==> src/rtl/uart_rx_driver_pkg.sv <==
// Shared constants, receiver state type and small helpers for the UART RX slice.
package uart_rx_driver_pkg;

  localparam int unsigned BYTE_LEN  = 8;
  localparam int unsigned BIT_IDX_W = 4;

  typedef enum logic [2:0] {
    ST_IDLE,
    ST_START,
    ST_DATA,
    ST_STOP,
    ST_WAIT_HIGH
  } rx_state_e;

  function automatic int unsigned clog2(input int unsigned value);
    int unsigned result;
    int unsigned rem;
    result = 0;
    rem    = (value > 0) ? value - 1 : 0;
    while (rem > 0) begin
      result++;
      rem = rem >> 1;
    end
    return result;
  endfunction

  function automatic logic majority3(input logic a, input logic b, input logic c);
    return (a & b) | (a & c) | (b & c);
  endfunction

endpackage

==> src/rtl/uart_rx_driver_synchronizer.sv <==
// Multi-stage flop synchroniser for an asynchronous single-bit input.
module synchronizer #(
  parameter int unsigned STAGES    = 2,
  parameter logic        RESET_VAL = 1'b1
) (
  input  logic clk,
  input  logic reset_n,
  input  logic d_i,
  output logic q_o
);

  logic [STAGES-1:0] sync_q;

  always_ff @(posedge clk or negedge reset_n) begin
    if (!reset_n) begin
      sync_q <= {STAGES{RESET_VAL}};
    end else begin
      sync_q <= {sync_q[STAGES-2:0], d_i};
    end
  end

  assign q_o = sync_q[STAGES-1];

endmodule

==> src/rtl/uart_rx_driver.sv <==
// 8N1 UART receiver: mid-bit 3-sample majority voting, framing-error and break detection.
module uart_rx_driver
  import uart_rx_driver_pkg::*;
#(
  parameter int unsigned BAUD_PERIOD = 434
) (
  input  logic                clk,
  input  logic                reset_n,
  input  logic                rxd,
  output logic [BYTE_LEN-1:0] out,
  output logic                out_ready,
  output logic                frame_err,
  output logic                break_det
);

  localparam int unsigned CNT_W = clog2(BAUD_PERIOD) + 1;
  localparam int unsigned MID   = BAUD_PERIOD / 2;

  localparam logic [CNT_W-1:0]     CNT_LAST      = CNT_W'(BAUD_PERIOD - 1);
  localparam logic [CNT_W-1:0]     CNT_SAMPLE0   = CNT_W'(MID - 1);
  localparam logic [CNT_W-1:0]     CNT_SAMPLE1   = CNT_W'(MID);
  localparam logic [CNT_W-1:0]     CNT_DECIDE    = CNT_W'(MID + 1);
  localparam logic [BIT_IDX_W-1:0] LAST_DATA_IDX = BIT_IDX_W'(BYTE_LEN);

  logic rx_s;

  synchronizer #(
    .STAGES   (2),
    .RESET_VAL(1'b1)
  ) u_rxd_sync (
    .clk    (clk),
    .reset_n(reset_n),
    .d_i    (rxd),
    .q_o    (rx_s)
  );

  rx_state_e           state_q,     state_d;
  logic [CNT_W-1:0]     cnt_q,       cnt_d;
  logic [BIT_IDX_W-1:0] bit_idx_q,   bit_idx_d;
  logic [1:0]           samp_q,      samp_d;
  logic [BYTE_LEN-1:0]  shreg_q,     shreg_d;
  logic [BYTE_LEN-1:0]  out_q,       out_d;
  logic                 out_ready_q, out_ready_d;
  logic                 frame_err_q, frame_err_d;
  logic                 break_q,     break_d;

  logic decide;
  logic bit_val;

  // The third vote is the live synchronised line on the decision cycle.
  assign decide  = (cnt_q == CNT_DECIDE);
  assign bit_val = majority3(samp_q[0], samp_q[1], rx_s);

  always_comb begin
    state_d     = state_q;
    cnt_d       = cnt_q;
    bit_idx_d   = bit_idx_q;
    samp_d      = samp_q;
    shreg_d     = shreg_q;
    out_d       = out_q;
    out_ready_d = 1'b0;
    frame_err_d = 1'b0;
    break_d     = break_q;

    if (state_q == ST_START || state_q == ST_DATA || state_q == ST_STOP) begin
      if (cnt_q == CNT_LAST) begin
        cnt_d     = '0;
        bit_idx_d = bit_idx_q + 1'b1;
      end else begin
        cnt_d = cnt_q + 1'b1;
      end
      if (cnt_q == CNT_SAMPLE0) samp_d[0] = rx_s;
      if (cnt_q == CNT_SAMPLE1) samp_d[1] = rx_s;
    end

    case (state_q)
      ST_IDLE: begin
        if (!rx_s) begin
          state_d   = ST_START;
          cnt_d     = '0;
          bit_idx_d = '0;
          shreg_d   = '0;
        end
      end
      ST_START: begin
        if (decide) state_d = bit_val ? ST_IDLE : ST_DATA;
      end
      ST_DATA: begin
        if (decide) begin
          shreg_d = {bit_val, shreg_q[BYTE_LEN-1:1]};
          if (bit_idx_q == LAST_DATA_IDX) state_d = ST_STOP;
        end
      end
      ST_STOP: begin
        // Leaving at mid-stop-bit leaves half a bit of margin for the next start edge.
        if (decide) begin
          if (bit_val) begin
            out_d       = shreg_q;
            out_ready_d = 1'b1;
            state_d     = ST_IDLE;
          end else begin
            frame_err_d = 1'b1;
            break_d     = (shreg_q == '0);
            state_d     = ST_WAIT_HIGH;
          end
        end
      end
      ST_WAIT_HIGH: begin
        if (rx_s) begin
          break_d = 1'b0;
          state_d = ST_IDLE;
        end
      end
      default: state_d = ST_IDLE;
    endcase
  end

  always_ff @(posedge clk or negedge reset_n) begin
    if (!reset_n) begin
      state_q     <= ST_IDLE;
      cnt_q       <= '0;
      bit_idx_q   <= '0;
      samp_q      <= '1;
      shreg_q     <= '0;
      out_q       <= '0;
      out_ready_q <= 1'b0;
      frame_err_q <= 1'b0;
      break_q     <= 1'b0;
    end else begin
      state_q     <= state_d;
      cnt_q       <= cnt_d;
      bit_idx_q   <= bit_idx_d;
      samp_q      <= samp_d;
      shreg_q     <= shreg_d;
      out_q       <= out_d;
      out_ready_q <= out_ready_d;
      frame_err_q <= frame_err_d;
      break_q     <= break_d;
    end
  end

  assign out       = out_q;
  assign out_ready = out_ready_q;
  assign frame_err = frame_err_q;
  assign break_det = break_q;

endmodule

==> config.mk <==
export PLATFORM = ihp-sg13g2
export DESIGN_NAME = uart_rx_driver
export DESIGN_NICKNAME = d
export VERILOG_FILES = /design/src/rtl/uart_rx_driver_pkg.sv /design/src/rtl/uart_rx_driver_synchronizer.sv /design/src/rtl/uart_rx_driver.sv
export SDC_FILE = /design/constraint.sdc
export NUM_CORES = 1
export LEC_CHECK = 0
export ABC_AREA = 1
export BUFFER_PORTS_ARGS = -buffer_cell sg13g2_buf_2
export CAP_MARGIN = 20
export CELL_PAD_IN_SITES_DETAIL_PLACEMENT = 0
export CELL_PAD_IN_SITES_GLOBAL_PLACEMENT = 1
export CORE_MARGIN = 25
export CORE_UTILIZATION = 50
export CTS_CLUSTER_DIAMETER = 80
export DETAILED_ROUTE_END_ITERATION = 10
export PLACE_DENSITY = 0.84
export SETUP_SLACK_MARGIN = 0.5
export SYNTH_ARGS = -nofsm -noshare
export SYNTH_HDL_FRONTEND = slang
export SYNTH_SLANG_ARGS = --single-unit
==> constraint.sdc <==
create_clock -name clk -period 3.4 [get_ports clk]
set_clock_uncertainty 0.15 [all_clocks]
set_input_delay 0.51 -clock clk [delete_from_list [all_inputs] [get_ports clk]]
set_output_delay 0.51 -clock clk [all_outputs]
set_load 0.01 [all_outputs]
==> ihp-sg13g2_excerpts/config.mk <==
# From ihp-sg13g2/config.mk (excerpt)
# The design's config.mk overrides what is set with ?=.
export DONT_USE_CELLS += \
sg13g2_lgcp_1 \
sg13g2_sighold \
sg13g2_slgcp_1 \
sg13g2_dfrbp_2
export IO_PLACER_V ?= Metal2
export IO_PLACER_H ?= Metal3
export CORE_MARGIN ?= 17.5
export PLACE_DENSITY ?= 0.65
export MIN_ROUTING_LAYER    ?= Metal2
export MAX_ROUTING_LAYER    ?= Metal5
==> ihp-sg13g2_excerpts/tech.lef <==
# From ihp-sg13g2/lef/sg13g2_tech.lef (excerpt)
LAYER Metal1
  TYPE ROUTING ;
  DIRECTION HORIZONTAL ;
  PITCH 0.42 ;
  WIDTH 0.16 ;
END Metal1
LAYER Metal2
  TYPE ROUTING ;
  DIRECTION VERTICAL ;
  PITCH 0.48 ;
  WIDTH 0.20 ;
END Metal2
LAYER Metal3
  TYPE ROUTING ;
  DIRECTION HORIZONTAL ;
  PITCH 0.42 ;
  WIDTH 0.20 ;
END Metal3
LAYER Metal4
  TYPE ROUTING ;
  DIRECTION VERTICAL ;
  PITCH 0.48 ;
  WIDTH 0.20 ;
END Metal4
LAYER Metal5
  TYPE ROUTING ;
  DIRECTION HORIZONTAL ;
  PITCH 0.42 ;
  WIDTH 0.20 ;
END Metal5
# From ihp-sg13g2/lef/sg13g2_stdcell.lef (excerpt)
SITE CoreSite
  CLASS CORE ;
  SIZE 0.48 BY 3.78 ;
END CoreSite
==> ihp-sg13g2_excerpts/setRC.tcl <==
# From ihp-sg13g2/setRC.tcl (excerpt)
# Resistance in kohm and capacitance in pF, per um of wire. Final timing uses extracted values instead.
set_layer_rc -layer Metal2 -resistance 2.53519E-03 -capacitance 1.69121E-04
set_layer_rc -layer Metal3 -resistance 1.54329E-03 -capacitance 1.82832E-04
set_layer_rc -layer Metal4 -resistance 6.31424E-04 -capacitance 1.66454E-04
set_layer_rc -layer Metal5 -resistance 6.84051E-04 -capacitance 8.57431E-05
set_wire_rc -signal -resistance 2.07259E-03 -capacitance 1.73072E-04
set_wire_rc -clock -resistance 2.48603E-03 -capacitance 1.44812E-04
==> ihp-sg13g2_excerpts/cells.lib <==
/* Parts of the Liberty data used for synthesis and timing (excerpt, values as in the source). It
   holds, for a selection of cell families, the type with the most instances after synthesis (run
   1). It also covers part of the worst setup path after layout (run 1). Delay tables are given for
   some arcs of that path. Further tables are examples, with their first few index points only.
   Other cells, attributes and tables are omitted. */
/* ihp-sg13g2/lib/sg13g2_stdcell_typ_1p20V_25C.lib */
library (sg13g2_stdcell_typ_1p20V_25C) {
  delay_model : table_lookup;
  capacitive_load_unit (1,pf);
  leakage_power_unit : "1pW";
  time_unit : "1ns";
  voltage_unit : "1V";
  nom_temperature : 25;
  nom_voltage : 1.2;
  operating_conditions (sg13g2_stdcell_typ_1p20V_25C) {
    process : 1;
    temperature : 25;
    voltage : 1.2;
  }
  power_lut_template (POWER_7x7ds1) {
    variable_1 : input_transition_time;
    variable_2 : total_output_net_capacitance;
  }
  lu_table_template (TIMING_DELAY_7x7ds1) {
    variable_1 : input_net_transition;
    variable_2 : total_output_net_capacitance;
  }
  power_lut_template (passive_POWER_7x1ds1) {
    variable_1 : input_transition_time;
  }
  cell (sg13g2_dfrbpq_1) {
    area : 48.9888;
    cell_leakage_power : 510.516;
    pin (Q) {
      direction : "output";
      function : "IQ";
      timing () {
        related_pin : "CLK";
        timing_sense : non_unate;
        timing_type : rising_edge;
        cell_fall (TIMING_DELAY_7x7ds1) {
          index_1 ("0.0186, 0.0966, 0.174, 0.3294, 0.6408, 1.263, 2.5074");
          index_2 ("0.001, 0.0234, 0.039, 0.0648, 0.108, 0.18, 0.3");
          values ( \
            "0.154285, 0.209118, 0.243731, 0.300859, 0.396453, 0.555453, 0.820278", \
            "0.191894, 0.246853, 0.281603, 0.338701, 0.434144, 0.593605, 0.857955", \
            "0.217177, 0.272107, 0.306819, 0.363899, 0.459339, 0.618299, 0.883161", \
            "0.253708, 0.308658, 0.343414, 0.400468, 0.495945, 0.654813, 0.919667", \
            "0.304544, 0.359502, 0.394272, 0.451322, 0.546755, 0.705678, 0.97054", \
            "0.373717, 0.428682, 0.463415, 0.520528, 0.615938, 0.774976, 1.03977", \
            "0.460282, 0.51517, 0.549932, 0.607023, 0.702482, 0.861511, 1.12629" \
          );
        }
      }
    }
    pin (CLK) {
      direction : "input";
      capacitance : 0.00276968;
      internal_power () {
        rise_power (passive_POWER_7x1ds1) {
          index_1 ("0.0186, 0.0966, 0.174");
          values ( \
            "0.0110468, 0.0106605, 0.0106869" \
          );
        }
      }
    }
    pin (D) {
      direction : "input";
      capacitance : 0.00141962;
    }
    pin (RESET_B) {
      direction : "input";
      capacitance : 0.00508666;
    }
    ff (IQ,IQN) {
      clear : "RESET_B'";
      clocked_on : "CLK";
      next_state : "D";
    }
  }
  cell (sg13g2_inv_1) {
    area : 5.4432;
    cell_leakage_power : 63.0032;
    pin (Y) {
      direction : "output";
      function : "!(A)";
    }
    pin (A) {
      direction : "input";
      capacitance : 0.00286745;
    }
  }
  cell (sg13g2_nand2_1) {
    area : 7.2576;
    cell_leakage_power : 81.2456;
    pin (Y) {
      direction : "output";
      function : "!(A*B)";
      internal_power () {
        related_pin : "B";
        rise_power (POWER_7x7ds1) {
          index_1 ("0.0186, 0.0966");
          index_2 ("0.001, 0.0234, 0.039");
          values ( \
            "0.00191815, 0.00206323, 0.00203896", \
            "0.00176814, 0.00192937, 0.00193448" \
          );
        }
      }
    }
    pin (A) {
      direction : "input";
      capacitance : 0.00288593;
    }
    pin (B) {
      direction : "input";
      capacitance : 0.00297812;
    }
  }
  cell (sg13g2_nand2_2) {
    area : 10.8864;
    pin (Y) {
      direction : "output";
      function : "!(A*B)";
      timing () {
        related_pin : "A";
        timing_sense : negative_unate;
        timing_type : combinational;
        cell_rise (TIMING_DELAY_7x7ds1) {
          index_1 ("0.0186, 0.0966, 0.174, 0.3294, 0.6408, 1.263, 2.5074");
          index_2 ("0.001, 0.0468, 0.078, 0.1296, 0.216, 0.36, 0.6");
          values ( \
            "0.0204448, 0.0866931, 0.130066, 0.201709, 0.321519, 0.521535, 0.854174", \
            "0.0389719, 0.129352, 0.17423, 0.246253, 0.366263, 0.566894, 0.898911", \
            "0.0479238, 0.162963, 0.213153, 0.287989, 0.408361, 0.608127, 0.94122", \
            "0.0586559, 0.215349, 0.278572, 0.365618, 0.493871, 0.696396, 1.0294", \
            "0.0700427, 0.290943, 0.376267, 0.490198, 0.644725, 0.866484, 1.20814", \
            "0.0791267, 0.387389, 0.510154, 0.665455, 0.870482, 1.14542, 1.53377", \
            "0.0791996, 0.503868, 0.678895, 0.90381, 1.19155, 1.56492, 2.05927" \
          );
        }
      }
    }
    pin (A) {
      direction : "input";
      capacitance : 0.00559162;
    }
    pin (B) {
      direction : "input";
      capacitance : 0.00571313;
    }
  }
  cell (sg13g2_nor2_1) {
    area : 7.2576;
    cell_leakage_power : 82.9235;
    pin (Y) {
      direction : "output";
      function : "!(A+B)";
    }
    pin (A) {
      direction : "input";
      capacitance : 0.00304068;
    }
    pin (B) {
      direction : "input";
      capacitance : 0.00291906;
    }
  }
  cell (sg13g2_nor2b_2) {
    area : 12.7008;
    pin (Y) {
      direction : "output";
      function : "!(A+!B_N)";
      timing () {
        related_pin : "B_N";
        timing_sense : positive_unate;
        timing_type : combinational;
        cell_rise (TIMING_DELAY_7x7ds1) {
          index_1 ("0.0186, 0.0966, 0.174, 0.3294, 0.6408, 1.263, 2.5074");
          index_2 ("0.001, 0.0468, 0.078, 0.1296, 0.216, 0.36, 0.6");
          values ( \
            "0.0785573, 0.213982, 0.30378, 0.452294, 0.700361, 1.11411, 1.80351", \
            "0.116584, 0.252127, 0.34221, 0.490906, 0.739416, 1.15316, 1.84362", \
            "0.14183, 0.278166, 0.368214, 0.51686, 0.765546, 1.17908, 1.86885", \
            "0.178896, 0.316831, 0.406917, 0.555457, 0.803968, 1.21797, 1.90772", \
            "0.230183, 0.372619, 0.462722, 0.611102, 0.859727, 1.27363, 1.96328", \
            "0.299348, 0.451771, 0.541562, 0.690273, 0.938432, 1.35275, 2.04218", \
            "0.39223, 0.563752, 0.653312, 0.801278, 1.05065, 1.46385, 2.15312" \
          );
        }
      }
    }
    pin (A) {
      direction : "input";
      capacitance : 0.00567165;
    }
    pin (B_N) {
      direction : "input";
      capacitance : 0.00268047;
    }
  }
}
## After elaboration in Yosys (flattened, before gate mapping)

Cells that the tools add are included.

- Flip-flop bits (word level): 40
- Input port bits: 3

- Add/subtract/negate cells: 2
- Equality and inequality tests: 16
- Muxes and demuxes: 30
- Bitwise logic cells: 5
- Reductions and logical operators: 12

Operators by type and width:

| cell | number |
|---|---|
| $mux 10 | 4 |
| $eq 10x8->1 const B | 3 |
| $mux 3 | 7 |
| $mux 4 | 4 |
| $mux 8 | 2 |
| $pmux 8 s2 | 1 |
| $pmux 3 s5 | 1 |
| $add 10x1->10 const B | 1 |
| $eq 10x9->1 const B | 1 |
| $ne 2x2->1 const B | 5 |
| $mux 1 | 9 |
| $logic_not 8->1 | 1 |
| $eq 3x2->1 const B | 2 |
| $reduce_and 3->1 | 2 |
| $reduce_and 6->1 | 1 |
| $add 4x1->4 const B | 1 |
| $eq 4x4->1 const B | 1 |
| $ne 2x1->1 const B | 2 |
| $reduce_and 2->1 | 2 |
| $reduce_and 4->1 | 1 |
| $reduce_bool 2->1 | 2 |
| $and 1x1->1 | 3 |
| $eq 3x1->1 const B | 1 |
| $eq 3x3->1 const B | 1 |
| other kinds (5) | 7 |

## Depth between registers and ports, before layout

Gate-level depths: netlist (run 1).

- Depth in word-level cells: 6
- Mapped depth: 10
- Depth with buffers taken out: 10

## Cells and area by module

From an unflattened synthesis (run 1), not the netlist that was laid out.

- Cell total of the unflattened synthesis: 217
- Area total of the unflattened synthesis: 3389.3 um2

By module, submodules not included:

| module | instances | cells an instance | area each (um2) | sequential area each (um2) |
|---|---|---|---|---|
| uart_rx_driver | 1 | 213 | 3276.8 | 1861.6 |
| synchronizer | 1 | 4 | 112.5 | 98.0 |

## Worst setup path before layout (run 1)

Ideal clock, no wire load.

- Kind: register to register
- Start: reg state_q[2]
- End: reg cnt_q[9]
- Setup time: 0.119 ns
- Arrival: 0.925 ns
- Required time: 3.131 ns
- Slack: 2.206 ns
- Stages on the path, launching flop included: 9
- Path buffers: 0
- Cell sequence: dfrbpq_1 inv_8 nand2_2 nor2_2 nand4_1 nor3_2 nand2_2 nand2_2 nor2b_2

- Longest elaborated chain between the ends: 6

RTL lines:

| element | line | RTL |
|---|---|---|
| start, declared | uart_rx_driver.sv:37 | `rx_state_e state_q, state_d;` |
| start signal, assigned | uart_rx_driver.sv:130 | `state_q <= state_d;` |
| $eq 3x1->1 or $eq 3x2->1 (tied branches) | uart_rx_driver.sv:65 | `if (state_q == ST_START \|\| state_q == ST_DATA \|\| state_q == ST_STOP) begin` |
| $logic_or 1x1->1 (2 in a row) | uart_rx_driver.sv:65 |  |
| $mux 10 | uart_rx_driver.sv:65 |  |
| $mux 10 | uart_rx_driver.sv:78 | `if (!rx_s) begin` |
| $mux 10 * | uart_rx_driver.sv:76 | `case (state_q)` |
| named net cnt_d[9] | uart_rx_driver.sv:38 | `logic [CNT_W-1:0] cnt_q, cnt_d;` |
| end signal, assigned | uart_rx_driver.sv:131 | `cnt_q <= cnt_d;` |
| end, declared | uart_rx_driver.sv:38 |  |

The timed path passes the listed nets; every way through them passes the cells marked *.
A chain may end at the register's enable or synchronous reset.

## Worst setup path after layout (run 1)

Same ends and word-level chain as after synthesis.

## The excerpt's cells in the synthesized netlist (run 1)

Cells by type:

| cell | number | area (um2) |
|---|---|---|
| nand2_1 | 45 | 326.6 |
| dfrbpq_1 | 40 | 1959.6 |
| inv_1 | 31 | 168.7 |
| nor2_1 | 21 | 152.4 |
| nand2_2 | 5 | 54.4 |
| nor2b_2 | 1 | 12.7 |
| other types (17) | 76 | 756.6 |
| all cells | 219 | 3431.0 |

## Slew, load and delay along the final worst setup path (run 1)

With extracted wires. A load is pins plus wire; the timer also models wire resistance, so a delay can differ from the table's value at that load.

- Kind: register to register
- Launch clock arrival: 0.2146 ns

Arc by arc:

| cell | arc | edge in and out | input wire delay (ns) | input transition (ns) | fanout | output load (pF) | cell delay (ns) | arrival at the output (ns) |
|---|---|---|---|---|---|---|---|---|
| dfrbpq_1 | CLK to Q | rise to fall | 0.0000 | 0.0381 | 5 | 0.0380 | 0.2506 | 0.4653 |
| inv_8 | A to Y | fall to rise | 0.0004 | 0.1214 | 4 | 0.0180 | 0.0417 | 0.5074 |
| nand2_2 | A to Y | rise to fall | 0.0002 | 0.0334 | 2 | 0.0094 | 0.0509 | 0.5585 |
| nor2_2 | B to Y | fall to rise | 0.0001 | 0.0456 | 3 | 0.0139 | 0.0800 | 0.6386 |
| nand4_1 | A to Y | rise to fall | 0.0002 | 0.0760 | 4 | 0.0253 | 0.2753 | 0.9140 |
| nor3_2 | C to Y | fall to rise | 0.0002 | 0.2994 | 4 | 0.0213 | 0.2153 | 1.1296 |
| nand2_2 | A to Y | rise to fall | 0.0004 | 0.1965 | 2 | 0.0089 | 0.0887 | 1.2188 |
| nand2_2 | A to Y | fall to rise | 0.0001 | 0.0650 | 1 | 0.0038 | 0.0365 | 1.2553 |
| nor2b_2 | B_N to Y | rise to rise | 0.0000 | 0.0272 | 1 | 0.0020 | 0.0856 | 1.3410 |

- Arrival: 1.3410 ns
- Required time: 3.3502 ns
- Slack: 2.0092 ns

==> results of run 1 <==
registers in the layout, indices dropped and copies added, names as in the netlist, 2 cells and up:
| signal | flops |
|---|---|
| samp_q | 2 |
| out | 8 |
| u_rxd_sync.sync_q | 2 |
| cnt_q | 10 |
| bit_idx_q | 4 |
| shreg_q | 8 |
| state_q | 3 |
critical path, delay by kind of cell (launching register included):
family | cells | cell delay (ns)
buffers and inverters | 1 | 0.04
AND/OR/NAND/NOR | 7 | 0.85
flip-flops | 1 | 0.25
where the power goes:
group	total [mW]	switching [mW]	internal, mW
logic	0.110	0.0735	0.0365
registers	0.684	0.0166	0.668
clock network	0.191	0.0937	0.0968
total	0.985	0.184	0.801
synthesized netlist by cell type, drive strengths merged:
master  instances  area (um2)
a21o            2        25.4
nor2           24         185
a21oi           5        45.4
mux2            1        18.1
nor4            2        21.8
dfrbpq         40        1960
nor3           21         220
a22oi           1        10.8
inv            32         187
nand3           7        63.5
nand2          50         381
nor2b           6        58.1
and2            2        18.1
o21ai          20         181
nand2b          2        18.1
nand4           2        21.8
buf             2        16.3
logic make-up (layout without fill, tap and decap cells):
family                 after synthesis  count (layout)  synth area share [%]
buffers and inverters               34              61                  5.92
muxes                                1               1                 0.529
and+or+nand+nor                    116             116                  28.8
AOI/OAI and AO/OA                   28              28                  7.67
DFF                                 40              40                  57.1
through the flow:
stage | hold WS [ns] | setup WS (ns)
finish | 0.0487 | 2.01
global route | 0.0534 | 1.87
CTS | 0.0492 | 1.99
detailed placement | 0.0383 | 1.97
global placement | 0.0356 | 2.00
floorplan | 0.0336 | 2.21
cell type report:
cell class,count,area [um2]
repair buffers,20,169
flip-flops and latches,40,1960
fillers,378,2800
clock buffers,9,131
multi-input cells,145,1270
inverters,32,187
layer usage:
layer   up-vias  GRT usage [%]  routed length, um
Metal5        -              0                  0
Metal3       18           7.28               2290
Metal1      788              -                  -
Metal4        0              0                 73
Metal2      636           10.5               2740
final timing paths:
| kind | startpoint | to | cells past startpoint |
|---|---|---|---|
| max | state_q[2] | cnt_q[9] | 8 |
| min in group asynchronous | reset_n | frame_err | 1 |
| max reg2reg | state_q[2] | cnt_q[9] | 8 |
| max in group asynchronous | reset_n | out[6] | 3 |
| min | u_rxd_sync.sync_q[0] | u_rxd_sync.sync_q[1] | 0 |
| min reg2reg | u_rxd_sync.sync_q[0] | u_rxd_sync.sync_q[1] | 0 |
==> results.cfg, run 1 <==
[worst_setup_path]
crit_type = reg -> reg
worst_setup_path_start_kind = register
path_max_fanout = 5
required_ns = 3.35
ff2ff_setup_slack_ns = 2.01
crit_path_frequent_cell = nand2_2
crit_arrival_ns = 1.34
crit_path_end_kind = register
crit_chain = inv_8 > nand2_2 > nor2_2 > nand4_1 > nor3_2 > nand2_2 > nand2_2 > nor2b_2
cp_slowest_cell = nand4_1
max_stage_delay_ns = 0.28

[clock_network]
cts_max_path_buffers = 2
holdBufCountCts = 0
clkLatencyLatePin_ns = 0.22
postCtsSetupBuffers = 0
clkTransAtPathRegs_ns = 0.04
clkSinkCount = 40
cts_tree = done
cts.htree.levels = 3
root_buffer = buf_4
cts_made_buffers = 9
cts_resized = 0

[finish]
antenna_cells = 0
nets = 251
most-common-layout-cells = nand2_1, dfrbpq_1, inv_1, nor2_1, o21ai_1
finalCoreUtilization_pct = 57.0
layout_commonest_cell = nand2_1
syn_to_final_growth_pct = 8.25
layout-drive-gt1-share_pct = 14.6
fin_area_um2 = 3710
final_cells = 246

[timing]
rsz0062_at_grt = false
tightest_slew_ns = 0.299
hold_violations = 0
timing.slew.headroom_pct = 88.1
setup_tns_ns = 0
fin_crit_sh_pct = 40.9
finalSetupViolations = 0
max_freq_mhz = 719
period_needed_ns = 1.39
drv_fanout = 0
final_max_slew_viol_count = 0

[job]
drv_cap = 0

[floorplanning]
die_w_um = 133
pin_count = 14
start_util_pct = 52.7
core_um2 = 6520
dieArea_um2 = 17600
core.rowCount = 21
tapCellCount = 0
die_h_um = 133

[route]
vias = 1442
drc_errors = 0
drt_pass1_iterations = 4
drtIter0Drc = 77
viasPerCell = 5.86
drt_wl_total_um = 5100
post_drt_wl_per_cell_um = 20.7
drtAntennaViolNets = 0

[place]
gp_congestion = 0.488
placed_area_um2 = 3580
dp_cells = 237
hpwl_um = 4080
portBuffers = 13

[power]
vdd.ir_drop.worst_v = 0.00293
finalPower_uw = 985
power_density_nw_per_um2 = 265
p_leak_nw = 187

[logic_synthesis]
synth_seq_area_share_pct = 57.1
netlist_area_um2 = 3430
synth_cell_types = 23
yosysWarningCount = 1
ys_seq_elements = 40
syn_inst = 219
postSynthAreaPerCell_um2 = 15.7
synth_nets = 222

[grt]
grt_pass1_vias = 1522
antenna_found_initial = 0
grt.overflow.total = 0
grt_max_degree = 9
grt_pass1_wl_um = 8780
grtUsageTotal_pct = 4.37

[run_status]
status = finished clean

[worst_hold_path]
hold_path.class = reg -> reg
No activity file was read; power rests on OpenSTA's default activity.
==> run 2, diff against run 1 <==
--- a/config.mk
+++ b/config.mk
@@ -5,16 +5,16 @@
 export SDC_FILE = /design/constraint.sdc
 export NUM_CORES = 1
 export LEC_CHECK = 0
-export ABC_AREA = 1
+export ABC_AREA = 0
 export BUFFER_PORTS_ARGS = -buffer_cell sg13g2_buf_2
 export CAP_MARGIN = 20
 export CELL_PAD_IN_SITES_DETAIL_PLACEMENT = 0
 export CELL_PAD_IN_SITES_GLOBAL_PLACEMENT = 1
 export CORE_MARGIN = 25
-export CORE_UTILIZATION = 50
+export CORE_UTILIZATION = 44
 export CTS_CLUSTER_DIAMETER = 80
 export DETAILED_ROUTE_END_ITERATION = 10
-export PLACE_DENSITY = 0.84
+export PLACE_DENSITY = 0.77
 export SETUP_SLACK_MARGIN = 0.5
 export SYNTH_ARGS = -nofsm -noshare
 export SYNTH_HDL_FRONTEND = slang
==> constraint.sdc (replaced) <==
create_clock -name clk -period 1.2 [get_ports clk]
set_clock_uncertainty 0.15 [all_clocks]
set_input_delay 0.18 -clock clk [delete_from_list [all_inputs] [get_ports clk]]
set_output_delay 0.18 -clock clk [all_outputs]
set_load 0.01 [all_outputs]
==> run 2 against run 1 <==
The run now ends with setup timing unresolved. Combinational power rose to 5.0 times the previous value. Sequential share of layout area down 13 points. First-iteration DRC count increased by 51%. Non-clock buffer count is 74 higher. Critical path type unchanged. Global-route usage is 0.53 points higher. Total power rose to 3.3 times the previous value. Hold slack worse by 0.0050 ns. Clock power rose to 3.4 times the previous value. Cell count rose by 28%. Register-to-register slack got worse by 2.0 ns.
==> results.cfg, run 2 <==
[finish]
num-fill-cells = 406
layout_commonest_cell = buf_1
syn_to_final_growth_pct = 33.9
antenna_cells = 0
most-common-layout-cells = buf_1, dfrbpq_1, buf_2, nand2_1, buf_4
largest_reg_flops = 10
top_register = cnt_q
layout-drive-gt1-share_pct = 28.5
nets = 314

[clock_network]
clkSinkCount = 40
cts_tree = done
clkLatencyLatePin_ns = 0.23
cts_made_buffers = 9
cts.htree.levels = 3
root_buffer = buf_4
clkTransAtPathRegs_ns = 0.05
cts_max_path_buffers = 2

[logic_synthesis]
synth_nets = 221
synth_largest_area_cell = dfrbpq_1
synth_most_common_cell = dfrbpq_1
postSynthAreaPerCell_um2 = 17.1
synthTopCellsByCount = dfrbpq_1, nor2_1, nand2_1
netlist_area_um2 = 3730
yosysWarningCount = 1
synth_cell_types = 26
synth.top_cell.area_share_pct = 52.6
synth_area_leaders = dfrbpq_1, mux2_1, nor2_1
synthFlopType = dfrbpq_1
synth_seq_area_share_pct = 52.6
syn_inst = 218
ys_seq_elements = 40

[worst_setup_path]
path_max_fanout = 8
crit_buf_inv = 1
ff2ff_setup_slack_ns = -0.01
crit_family = simple AND/OR/NAND/NOR gates
cp_slowest_cell = dfrbpq_2
worst_setup_path_start_kind = register
max_stage_delay_ns = 0.20
crit_chain = nand2b_1 > or4_1 > or4_1 > buf_8 > mux2_1
required_ns = 1.16
crit_type = reg -> reg
reg2reg_depth = 5
reg2reg_to = out[3]
crit_path_end_kind = register
crit_path_frequent_cell = or4_1
rr_startpoint = cnt_q[2]
crit_arrival_ns = 1.17

[power]
p_leak_nw = 217
power_density_nw_per_um2 = 648
vdd.ir_drop.worst_v = 0.0108

[grt]
grtUsageTotal_pct = 4.90
grt_pass1_vias = 1814
antenna_found_initial = 0
grt.overflow.total = 0
grt_pass1_wl_um = 11100
grt_max_degree = 9

[run_status]
status = finished, violations left
violations = setup timing

[floorplanning]
core_um2 = 7930
core.rowCount = 23
die_w_um = 142
tapCellCount = 0
die_h_um = 142
pin_count = 14
dieArea_um2 = 20200
start_util_pct = 47.0

[route]
metal2_length_um = 3830
drc_errors = 0
drtAntennaViolNets = 0
wl_metal3_um = 2940
post_drt_wl_per_cell_um = 21.7
wl_metal4_um = 103
drt_wl_total_um = 6870
viasPerCell = 5.74
drt_pass1_iterations = 4
vias = 1815
drtIter0Drc = 116

[timing]
max_freq_mhz = 824
hold-worst-slack_ns = 0.0437
rsz0062_at_grt = true
setup_tns_ns = -0.0159
timing.slew.headroom_pct = 90.5
finalSetupViolations = 2
tightest_slew_ns = 0.237
hold_violations = 0
final_max_slew_viol_count = 0
setup_ws_ns = -0.0139
period_needed_ns = 1.21
fin_crit_sh_pct = 101
drv_fanout = 0

[place]
portBuffers = 13
hpwl_um = 4770
gp_congestion = 0.476

[worst_hold_path]
hold_path.class = in -> async

[job]
drv_cap = 0
-- run 2: how the worst max path moves through the flow --
stage / slack [ns] / cells past startpoint / endpoint / start
floorplan: -0.005 / 6 / out[0] / cnt_q[5]
detailed placement: 0.0003 / 5 / samp_q[0] / cnt_q[5]
global route: -0.07 / 6 / shreg_q[4] / cnt_q[2]
global placement: 0.03 / 5 / samp_q[0] / cnt_q[5]
CTS: -0.005 / 5 / out[3] / cnt_q[5]
finish: -0.01 / 5 / out[3] / cnt_q[2]
-- run 2: cell type report --
class	count	area [um2]	area share (%)
flip-flops and latches	40	1990	39.8
multi-input cells	159	1760	35.3
repair buffers	94	1020	20.5
clock buffers	16	181	3.63
inverters	7	38.1	0.763
-- run 2: logic make-up after synthesis --
family,count (synthesis),synth area share [%]
xor+xnor,8,3.11
simple gates,116,28.3
flops,40,52.6
compound gates,21,5.40
mux,14,6.81
buf+inv,19,3.80
-- run 2: routing by layer --
layer | track usage [%] | share of wire (%)
Metal3 | 7.47 | 43
Metal4 | 0.0930 | 1.5
Metal2 | 12.6 | 56
Metal5 | 0 | 0
-- run 2: power breakdown --
part | internal, mW | switching (mW)
logic | 0.275 | 0.280
registers | 1.97 | 0.0651
clock network | 0.340 | 0.308
-- run 2: timing repair --
item,in CTS,in global routing
setup endpoints to repair,49,49
hold endpoints to repair,1,0
cloned,0,0
setup buffers,25,13
hold buffers,1,0
pin swaps,10,13
gates resized for setup,27,18
-- run 2: metrics by stage --
stage	setup WS (ns)	util (%)	instance area [um2]	power, mW	std cells
detailed placement	0.000255	53.3	4230	2.49	261
floorplan	-0.00534	-	3860	2.29	218
global route	-0.0701	63.0	4990	3.38	316
CTS	-0.00536	60.2	4770	3.21	303
global placement	0.0261	53.3	4230	2.48	261
finish	-0.0139	63.0	4990	3.24	316
